[src/rtl/bit_deserializer_if.sv]
// bit_deserializer_if: bit-stream pop port and word-output rdy/en port bundle
interface bit_deserializer_if #(parameter int WIDTH = 8);
  logic in_rdy;
  logic in_data;
  logic in_en;
  logic out_rdy;
  logic out_en;
  logic flush;
  logic [WIDTH-1:0] out_data;
  logic [$clog2(WIDTH+1)-1:0] out_bits;
  modport slave (input in_rdy, in_data, out_en, flush, output in_en, out_rdy, out_data, out_bits);
  modport master (output in_rdy, in_data, out_en, flush, input in_en, out_rdy, out_data, out_bits);
endinterface

[src/rtl/bit_deserializer.sv]
// bit_deserializer: packs LSB-first bits into WIDTH-bit words with flush of partial words
module bit_deserializer #(parameter int WIDTH = 8) (
  input logic CLK,
  input logic RST_N,
  bit_deserializer_if.slave bus
);
  localparam int CW = $clog2(WIDTH);
  localparam int BW = $clog2(WIDTH + 1);
  localparam logic [CW-1:0] LAST = CW'(WIDTH - 1);
  logic [WIDTH-1:0] sh_q, sh_d, sh_w, dat_q, dat_d;
  logic [CW-1:0] cnt_q, cnt_d;
  logic [BW-1:0] bits_q, bits_d;
  logic full_q, full_d, ofree, acc, fl, load;
  assign ofree = !full_q || bus.out_en;
  assign acc = RST_N && bus.in_rdy && !bus.flush && (cnt_q != LAST || ofree);
  assign fl = bus.flush && cnt_q != '0 && ofree;
  assign load = (acc && cnt_q == LAST) || fl;
  assign bus.in_en = acc;
  assign bus.out_rdy = full_q;
  assign bus.out_data = dat_q;
  assign bus.out_bits = bits_q;
  // Next state: insert accepted bit, close a word on the last bit or on flush; sh stays zero above cnt
  always_comb begin
    sh_w = sh_q;
    sh_w[cnt_q] = bus.in_data;
    sh_d = load ? '0 : acc ? sh_w : sh_q;
    cnt_d = load ? '0 : acc ? cnt_q + 1'b1 : cnt_q;
    dat_d = load ? (fl ? sh_q : sh_w) : dat_q;
    bits_d = load ? (fl ? BW'(cnt_q) : BW'(WIDTH)) : bits_q;
    full_d = load || (full_q && !bus.out_en);
  end
  // State registers; reset discards partial and held words
  always_ff @(posedge CLK or negedge RST_N) begin
    if (!RST_N) begin
      sh_q <= '0;
      cnt_q <= '0;
      dat_q <= '0;
      bits_q <= '0;
      full_q <= 1'b0;
    end else begin
      sh_q <= sh_d;
      cnt_q <= cnt_d;
      dat_q <= dat_d;
      bits_q <= bits_d;
      full_q <= full_d;
    end
  end
endmodule

[src/flat_wrapper.sv]
// flat-port wrapper written by rule: the top's interface ports become plain ports
module bit_deserializer_flat 
#(parameter int WIDTH = 8)
  (CLK, RST_N, bus_in_rdy, bus_in_data, bus_out_en, bus_flush, bus_in_en, bus_out_rdy, bus_out_data, bus_out_bits);
  bit_deserializer_if #(.WIDTH(WIDTH)) bus_i ();
  input logic CLK;
  input logic RST_N;
  input wire logic [$bits(bus_i.in_rdy)-1:0] bus_in_rdy;
  input wire logic [$bits(bus_i.in_data)-1:0] bus_in_data;
  input wire logic [$bits(bus_i.out_en)-1:0] bus_out_en;
  input wire logic [$bits(bus_i.flush)-1:0] bus_flush;
  output wire logic [$bits(bus_i.in_en)-1:0] bus_in_en;
  output wire logic [$bits(bus_i.out_rdy)-1:0] bus_out_rdy;
  output wire logic [$bits(bus_i.out_data)-1:0] bus_out_data;
  output wire logic [$bits(bus_i.out_bits)-1:0] bus_out_bits;
  assign bus_i.in_rdy = bus_in_rdy;
  assign bus_i.in_data = bus_in_data;
  assign bus_i.out_en = bus_out_en;
  assign bus_i.flush = bus_flush;
  assign bus_in_en = bus_i.in_en;
  assign bus_out_rdy = bus_i.out_rdy;
  assign bus_out_data = bus_i.out_data;
  assign bus_out_bits = bus_i.out_bits;
  bit_deserializer #(.WIDTH(WIDTH)) u_core (.CLK(CLK), .RST_N(RST_N), .bus(bus_i));
endmodule
[config.mk]
export PLATFORM = asap7
export DESIGN_NAME = bit_deserializer_flat
export DESIGN_NICKNAME = d
export VERILOG_FILES = /design/src/rtl/bit_deserializer_if.sv /design/src/rtl/bit_deserializer.sv /design/src/flat_wrapper.sv
export SDC_FILE = /design/constraint.sdc
export NUM_CORES = 1
export LEC_CHECK = 0
export BUFFER_PORTS_ARGS = -buffer_cell BUFx3_ASAP7_75t_R
export CORE_MARGIN = 1
export CORE_UTILIZATION = 44
export CORNER = TC
export DETAILED_ROUTE_END_ITERATION = 16
export MAX_ROUTING_LAYER = M5
export PLACE_DENSITY = 0.65
export RECOVER_POWER = 100
export SYNTH_ARGS = -nofsm -noshare
export SYNTH_HDL_FRONTEND = slang
export SYNTH_SLANG_ARGS = --single-unit
export TNS_END_PERCENT = 50
[constraint.sdc]
# times in ps, capacitances in fF
create_clock -name CLK -period 330 [get_ports CLK]
set_input_delay 66 -clock CLK [delete_from_list [all_inputs] [get_ports CLK]]
set_output_delay 66 -clock CLK [all_outputs]
set_load 2 [all_outputs]
==> results of run 1 <==
## final timing paths
kind                       depth (start not counted)                      to  slack [ps]                   start
max                                                4               bus_in_en          15         u_core.cnt_q[2]
min                                                1         u_core.cnt_q[1]           9                   RST_N
max reg2reg                                        5  u_core.bus.out_data[6]          25         u_core.cnt_q[1]
min reg2reg                                        1  u_core.bus.out_bits[0]          56  u_core.bus.out_bits[0]
max in group asynchronous                          2          u_core.sh_q[6]         242                   RST_N
min in group CLK                                   3  u_core.bus.out_bits[1]          41               bus_flush
## power by group through the flow
stage,Sequential [W],Clock [W],Combinational (W)
CTS,0.000129,0.0000344,0.000204
floorplan,0.000128,0,0.000158
global placement,0.000137,0,0.000191
global route,0.000130,0.0000367,0.000202
detailed placement,0.000137,0,0.000193
finish,0.000128,0.0000334,0.000193
## Yosys cell counts
cell,count,area share
BUFx3,3,0.013
OA21x2,9,0.045
OA31x2,1,0.011
AO21x1,8,0.035
OR4x1,6,0.030
NOR3x1,1,0.0079
INVx1,26,0.056
OAI21x1,1,0.0058
AND2x2,3,0.013
AND4x1,5,0.025
OR3x1,2,0.0086
AO31x2,1,0.012
OA211x2,12,0.069
OR2x2,4,0.017
OR5x2,1,0.0065
OR5x1,1,0.0058
OAI22x1,3,0.022
AND3x1,13,0.056
AND2x4,1,0.0072
AO221x1,1,0.0072
NOR2x1,3,0.013
BUFx6f,1,0.0072
TIEHIx1,1,0.0022
NAND2x1,4,0.017
AOI21x1,7,0.040
BUFx2,5,0.018
DFFASRHQNx1,24,0.45
## routing by layer
layer / wire [um] / global-route usage / vias up
M1: - / - / 579
M5: 14 / 0.0213 / 0
M6: 0 / - / 0
M4: 29 / 0.0172 / 19
M7: 0 / - / -
M2: 158 / 0.150 / 858
M3: 193 / 0.128 / 72
## cell families after synthesis
family	count (synthesis)	share of synthesized area
and+or+nand+nor	44	0.208
AOI/OAI and AO/OA	43	0.246
buffers and inverters	35	0.0943
DFF	24	0.449
other	1	0.00216
## cells in the final DEF, fill, tap and decap left out
cell         instances
INVx1               26
DFFASRHQNx1         24
TIEHIx1             24
BUFx2               22
AND3x1              13
OA211x2             12
BUFx3               10
OA21x2               9
AO21x1               8
AOI21x1              7
OR4x1                6
AND4x1               5
NAND2x1              4
OR2x2                4
AND2x2               4
NOR2x1               3
OAI22x1              3
OR3x1                2
OR5x1                2
NOR3x1               1
OAI21x1              1
AO221x1              1
AO31x2               1
OA31x2               1
## state kept, by name, summed over array words and instances (netlist names)
signal	flops
u_core.sh_q	8
u_core.bus.out_rdy	1
u_core.cnt_q	3
u_core.bus.out_bits	4
u_core.bus.out_data	8
## stage by stage
step                total power, W  instances  area (um2)  setup slack [ps]  hold WS [ps]
global placement          0.000328        234        24.1              47.5          57.5
floorplan                 0.000286        170        21.3              75.0          44.8
detailed placement        0.000331        234        24.1              41.7          58.0
global route              0.000369        241        24.3              3.49          6.35
finish                    0.000355        241        24.3              14.5          9.25
CTS                       0.000367        239        24.5              2.91          3.59
## area by class of cell
class                           count  area, um2
Inverter                           26       1.14
Timing Repair Buffer               29       2.26
Clock buffer                        3      0.219
Tap cell                           48       1.40
Fill cell                         262       19.4
Sequential cell                    24       9.10
Tie cell                           24       1.05
Multi-Input combinational cell     87       9.13
## critical path, stage by stage, from the launching register on
cell and delay [ps]:
DFFASRHQNx1 83, NOR3x1 30, OR4x1 48, NAND2x1 17, BUFx3 21
==> results.cfg, run 1 <==
[pwr]
intPower_w = 0.000209
p_comb_frac = 0.545
switching_power_w = 0.000146
switching_share = 0.411
ir_drop_mv = 2.27
cellLeakagePower_nw = 16.8
seqPwrFrac = 0.361
pwr-share-clk = 0.094
power.density_mw_per_mm2 = 14600

[clock_network]
cts_root_buf = BUFx2
tritoncts = built
cts_resized = 0
cts-htree-levels = 1
clkSinkCount = 24
cts_setup_buffers = 2
ctsLongestPathBuffers = 2
clkSlewWorstSetupHoldPaths_ps = 38
clkLatencyLatePin_ps = 48
cts_made_buffers = 3
cts_hold_buf = 0

[drt]
wire_per_inst_um = 1.64
drtAntennaViolNets = 0
dr_total_vias = 1528
drtIter0Drc = 42
drc = 0
dr.pass1.iters = 3
vias_per_cell = 6.34
routed_wl_um = 396

[finish]
layout.nets = 201
drive_above_1_share = 0.326
utilization = 0.555
antenna_cells = 0
area_growth_pct = 19.9

[die]
fp.dieH_um = 8.78
start_util = 0.463
core-area_um2 = 43.7
row_count = 24
fp.dieArea_um2 = 77.2
pin_count = 20
die_w_um = 8.78

[status]
status = complete, no violations

[global_routing]
grt_overflow = 0
grt_pass1_wl_um = 641
grt_max_degree = 20
grtUsageTotal = 0.0848
grt_pass1_vias = 1345

[placement]
dp_hpwl_um = 304
numPortBuffers = 19
routabilityCongestion = 0.504

[sta]
setup_violations = 0
slew_viol_final = 0
worst_slew_pin_slew_ps = 116
clock.fmax_ghz = 3.17
hold_violations = 0
rsz0062_at_grt = false
finalCriticalPeriod_ps = 315
relSlewSlack = 0.639
finalClockSkew_ps = 4.37
timing.setup.tns_ps = 0
fin_crit_sh = 0.956

[logic_synthesis]
yosysSeqAreaShare = 0.449
syn_inst = 147
postSynthRegisterBits = 24
syn_area_um2 = 20.3
synth.distinct_cells = 27
syn_avg_cell_area_um2 = 0.138
ys.warnings.count = 1

[worst_setup_path]
crit_fanout = 5
start_kind = register
crit_type = reg2out
worstPathArrival_ps = 249
required_ps = 264
cp-end-kind = output port

[hold_path]
hold_path.class = in2async

[job]
maxCapViolations = 0
No activity file was read; power rests on OpenSTA's default activity.
==> run 2, diff against run 1 <==
--- a/config.mk
+++ b/config.mk
@@ -11,8 +11,8 @@
 export CORNER = TC
 export DETAILED_ROUTE_END_ITERATION = 16
 export MAX_ROUTING_LAYER = M5
-export PLACE_DENSITY = 0.65
-export RECOVER_POWER = 100
+export PLACE_DENSITY = 0.74
+export RECOVER_POWER = 50
 export SYNTH_ARGS = -nofsm -noshare
 export SYNTH_HDL_FRONTEND = slang
 export SYNTH_SLANG_ARGS = --single-unit
==> run 2 against run 1 <==
First-iteration DRC count down 9.5%. Final area up 1.3%. Combinational power up 6%. Clock-buffer cell count unchanged. Sequential share of layout area down 0.49 points. Global-route usage up 0.33 points. Core utilization up 0.73 points. Worst setup slack worse by 4.9 ps. Register-to-register slack better by 14 ps. Clock power up 1%. Clock skew up 0.51 ps. Fmax down 1.5%. Highest routed layer unchanged.
==> results.cfg, run 2 (synthesis gave the netlist of run 1 again) <==
[clock_network]
clkSinkCount = 24
ctsLongestPathBuffers = 2
clkSlewWorstSetupHoldPaths_ps = 39
cts_made_buffers = 3
tritoncts = built
cts_resized = 0
cts_root_buf = BUFx2
clkLatencyLatePin_ps = 49
cts-htree-levels = 1

[placement]
placed_area_um2 = 24.2
dp.cells = 235
routabilityCongestion = 0.553
dp_hpwl_um = 310
numPortBuffers = 19
dp_slack_ps = 44.5

[die]
pin_count = 20
core-area_um2 = 43.7
die_w_um = 8.78
row_count = 24
fp.dieArea_um2 = 77.2
fp.dieH_um = 8.78
start_util = 0.463

[worst_setup_path]
crit_chain = NOR3x1 > OR4x1 > NAND2x1 > BUFx3
crit_fanout = 5
cpLargestDelayFamily = simple AND/OR/NAND/NOR gates
cp-end-kind = output port
worstPathArrival_ps = 254
crit_type = reg2out
start_kind = register
r2r_cells = 5
max_stage_delay_ps = 85
required_ps = 264
crit_cells = 4
reg2reg_slack_ps = 39
cp_slowest_cell = DFFASRHQNx1
r2r-start = u_core.bus.out_rdy
path_buf_inv = 1
timing.rr.end = u_core.sh_q[0]

[pwr]
cellLeakagePower_nw = 17.6
ir_drop_mv = 2.96
power.density_mw_per_mm2 = 15000

[sta]
setup_violations = 0
slew_viol_final = 0
relSlewSlack = 0.637
hold_violations = 0
clock.fmax_ghz = 3.12
layout_setup_ws_ps = 9.63
finalCriticalPeriod_ps = 320
fin_crit_sh = 0.971
finalClockSkew_ps = 4.88
timing.setup.tns_ps = 0
worst_slew_pin_slew_ps = 116
rsz0062_at_grt = false

[hold_path]
hold_path.class = in2async

[finish]
final_common_cell = INVx1
postLayoutCellArea_um2 = 24.6
layout.nets = 202
instances_no_fill = 242
area_growth_pct = 21.5
antenna_cells = 0
nFillCells = 227
layout.cells.most_common_list = INVx1 (26), DFFASRHQNx1 (24), TIEHIx1 (24)
utilization = 0.563
drive_above_1_share = 0.335

[drt]
dr.pass1.iters = 3
routed_wl_um = 402
drc = 0
dr_total_vias = 1562
drtAntennaViolNets = 0
vias_per_cell = 6.45
drtIter0Drc = 38
wire_per_inst_um = 1.66

[global_routing]
grtUsagem3 = 0.146
top_usage_layer = M3
grt_pass1_wl_um = 671
grtUsageTotal = 0.0881
grt_overflow = 0
grt_max_degree = 19
m4_usage = 0.0107
gr-usage-m2 = 0.139
grt_pass1_vias = 1480

[job]
maxCapViolations = 0

[status]
status = complete, no violations
[run 2: stage by stage]
stage,hold slack [ps],power (W)
after floorplan,44.8,0.000286
after global placement,57.4,0.000329
after detailed placement,57.7,0.000334
after global routing,6.84,0.000382
final,9.86,0.000369
after CTS,3.59,0.000368
[run 2: report_power, final]
group	internal, W	switching [W]
clock network	0.00000955	0.0000243
logic	0.0000997	0.000106
registers	0.000110	0.0000197
total	0.000219	0.000150
[run 2: metal layers]
| metal | wire, um | vias to the layer above |
|---|---|---|
| M1 | - | 581 |
| M2 | 135 | 849 |
| M3 | 219 | 111 |
| M4 | 30 | 21 |
| M5 | 16 | 0 |
| M6 | 0 | 0 |
| M7 | 0 | - |
[run 2: final cells by class]
class,count,area [um2],share of cell area
tie,24,1.05,0.0427
multi-input combinational,87,9.20,0.374
tap,48,1.40,0.0569
inverter,26,1.14,0.0462
clock buffer,3,0.219,0.00889
timing repair buffer,30,2.51,0.102
sequential,24,9.10,0.370
[run 2: repair_timing]
| item | 4_1_cts | 5_1_grt |
|---|---|---|
| gates cloned | 0 | 0 |
| hold buffers | 0 | 0 |
| setup buffers | 1 | 3 |
| endpoints found under the setup margin | 1 | 1 |
| pin swaps | 0 | 0 |
[run 2: worst max-delay path by stage]
stage,to,slack [ps],from
after CTS,bus_in_en,1,u_core.cnt_q[0]
after detailed placement,bus_in_en,44,u_core.cnt_q[1]
after global placement,bus_in_en,48,u_core.cnt_q[1]
after global routing,bus_in_en,1,u_core.cnt_q[2]
after floorplan,bus_in_en,75,u_core.cnt_q[2]
final,bus_in_en,10,u_core.cnt_q[2]
==> run 3, diff against run 2 <==
--- a/config.mk
+++ b/config.mk
@@ -11,7 +11,7 @@
 export CORNER = TC
 export DETAILED_ROUTE_END_ITERATION = 16
 export MAX_ROUTING_LAYER = M5
-export PLACE_DENSITY = 0.74
+export PLACE_DENSITY_LB_ADDON = 0.25
 export RECOVER_POWER = 50
 export SYNTH_ARGS = -nofsm -noshare
 export SYNTH_HDL_FRONTEND = slang
==> run 3 against run 2 <==
Power shrank 1.4%. Sequential power is essentially flat. Clock power is essentially flat. Via count grew 2.3%. Sequential share of layout area is essentially flat. Non-clock buffer count shrank 1. Core utilization grew 0.067 points. Die area is the same. Flip-flop and latch count is the same. Largest power group unchanged. Critical endpoint unchanged. Critical path type unchanged. Clock skew shrank 0.34 ps.
==> results.cfg, run 3 (synthesis gave the netlist of run 1 again) <==
[status]
status = complete, no violations

[worst_setup_path]
required_ps = 264
max_stage_delay_ps = 70
cp_slowest_cell = DFFASRHQNx1
start_kind = register
crit_fanout = 9
cp-end-kind = output port
worstPathArrival_ps = 252
crit_chain = NOR3x1 > OR4x2 > NAND2x1 > BUFx3
crit_type = reg2out

[die]
die_w_um = 8.78
pin_count = 20
row_count = 24
start_util = 0.463
fp.dieH_um = 8.78
core-area_um2 = 43.7
fp.dieArea_um2 = 77.2

[pwr]
p_comb_frac = 0.556
power_w = 0.000364
intPower_w = 0.000215
switching_power_w = 0.000149
ir_drop_mv = 2.38
cellLeakagePower_nw = 17.6
power.density_mw_per_mm2 = 14800
pwr-share-clk = 0.093
switching_share = 0.410
seqPwrFrac = 0.351

[drt]
drtAntennaViolNets = 0
drc = 0
dr_total_vias = 1598
routed_wl_um = 409
drtIter0Drc = 25
dr.pass1.iters = 2
vias_per_cell = 6.60
wire_per_inst_um = 1.69

[clock_network]
cts-htree-levels = 1
tritoncts = built
cts_root_buf = BUFx2
cts_made_buffers = 3
ctsLongestPathBuffers = 2
clkLatencyLatePin_ps = 48
clkSinkCount = 24
clkSlewWorstSetupHoldPaths_ps = 38

[global_routing]
grtUsageTotal = 0.0853
grt_pass1_vias = 1347
grt_pass1_wl_um = 651
grt_max_degree = 22
grt_overflow = 0

[sta]
timing.setup.tns_ps = 0
finalCriticalPeriod_ps = 318
holdWs_ps = 20.0
hold_violations = 0
relSlewSlack = 0.645
rsz0062_at_grt = false
slew_viol_final = 0
setup_violations = 0
worst_slew_pin_slew_ps = 113
clock.fmax_ghz = 3.15
finalClockSkew_ps = 4.54
fin_crit_sh = 0.963

[finish]
final_common_cell = INVx1
layout.cells.most_common_list = INVx1 (26), DFFASRHQNx1 (24), TIEHIx1 (24)
drive_above_1_share = 0.340
layout.nets = 202
antenna_cells = 0
nFillCells = 248
area_growth_pct = 21.7

[placement]
numPortBuffers = 19
dp_hpwl_um = 296
routabilityCongestion = 0.573

[job]
maxCapViolations = 0

[hold_path]
hold_path.class = in2async
-- run 3: power by group through the flow --
stage               logic, W  clock network, W  registers, W
finish              0.000202         0.0000338      0.000128
global route        0.000213         0.0000367      0.000130
CTS                 0.000205         0.0000346      0.000128
detailed placement  0.000204                 0      0.000131
global placement    0.000202                 0      0.000130
floorplan           0.000158                 0      0.000128
-- run 3: through the flow --
stage | util | cell area, um2 | instances | setup WS (ps)
final | 0.563 | 24.6 | 242 | 12.2
after global routing | 0.563 | 24.6 | 242 | 2.16
after CTS | 0.556 | 24.3 | 237 | 3.21
after detailed placement | 0.548 | 24.0 | 233 | 45.2
after global placement | 0.548 | 24.0 | 233 | 47.1
after floorplan | - | 21.3 | 170 | 75.0
-- run 3: final cells by class --
type	instances	area, um2	share of cell area
Multi-Input combinational cell	88	9.33	0.379
Tap cell	48	1.40	0.0568
Timing Repair Buffer	29	2.41	0.0976
Tie cell	24	1.05	0.0426
Sequential cell	24	9.10	0.369
Inverter	26	1.14	0.0462
Clock buffer	3	0.219	0.00888
-- run 3: final timing paths --
check	to	slack, ps	depth (start not counted)	start
worst min register to register	u_core.bus.out_bits[0]	55	1	u_core.bus.out_bits[0]
worst max-delay path	bus_in_en	12	4	u_core.cnt_q[1]
worst max register to register	u_core.bus.out_rdy	37	5	u_core.cnt_q[0]
worst min-delay path	u_core.cnt_q[0]	20	2	RST_N
min in group CLK	u_core.bus.out_bits[0]	42	3	bus_flush
max in group asynchronous	u_core.sh_q[0]	230	3	RST_N
-- run 3: worst max-delay path, delay by kind of cell (launching register included) --
family / cells / cell delay [ps]
buffers and inverters: 1 / 21
AND/OR/NAND/NOR: 3 / 111
flip-flops: 1 / 70
-- run 3: routing by layer --
metal / up-vias / wire length, um / GRT usage
M6: 0 / 0 / -
M4: 20 / 33 / 0.00643
M5: 0 / 17 / 0.0303
M7: - / 0 / -
M3: 113 / 201 / 0.124
M1: 584 / - / -
M2: 881 / 157 / 0.160
-- run 3: repair_timing --
item	in CTS	in global routing
endpoints found under the hold margin	0	3
gates resized for setup	2	0
setup buffers	1	3
gates cloned	0	1
pin swaps	0	2
hold buffers	0	1
setup endpoints to repair	1	1
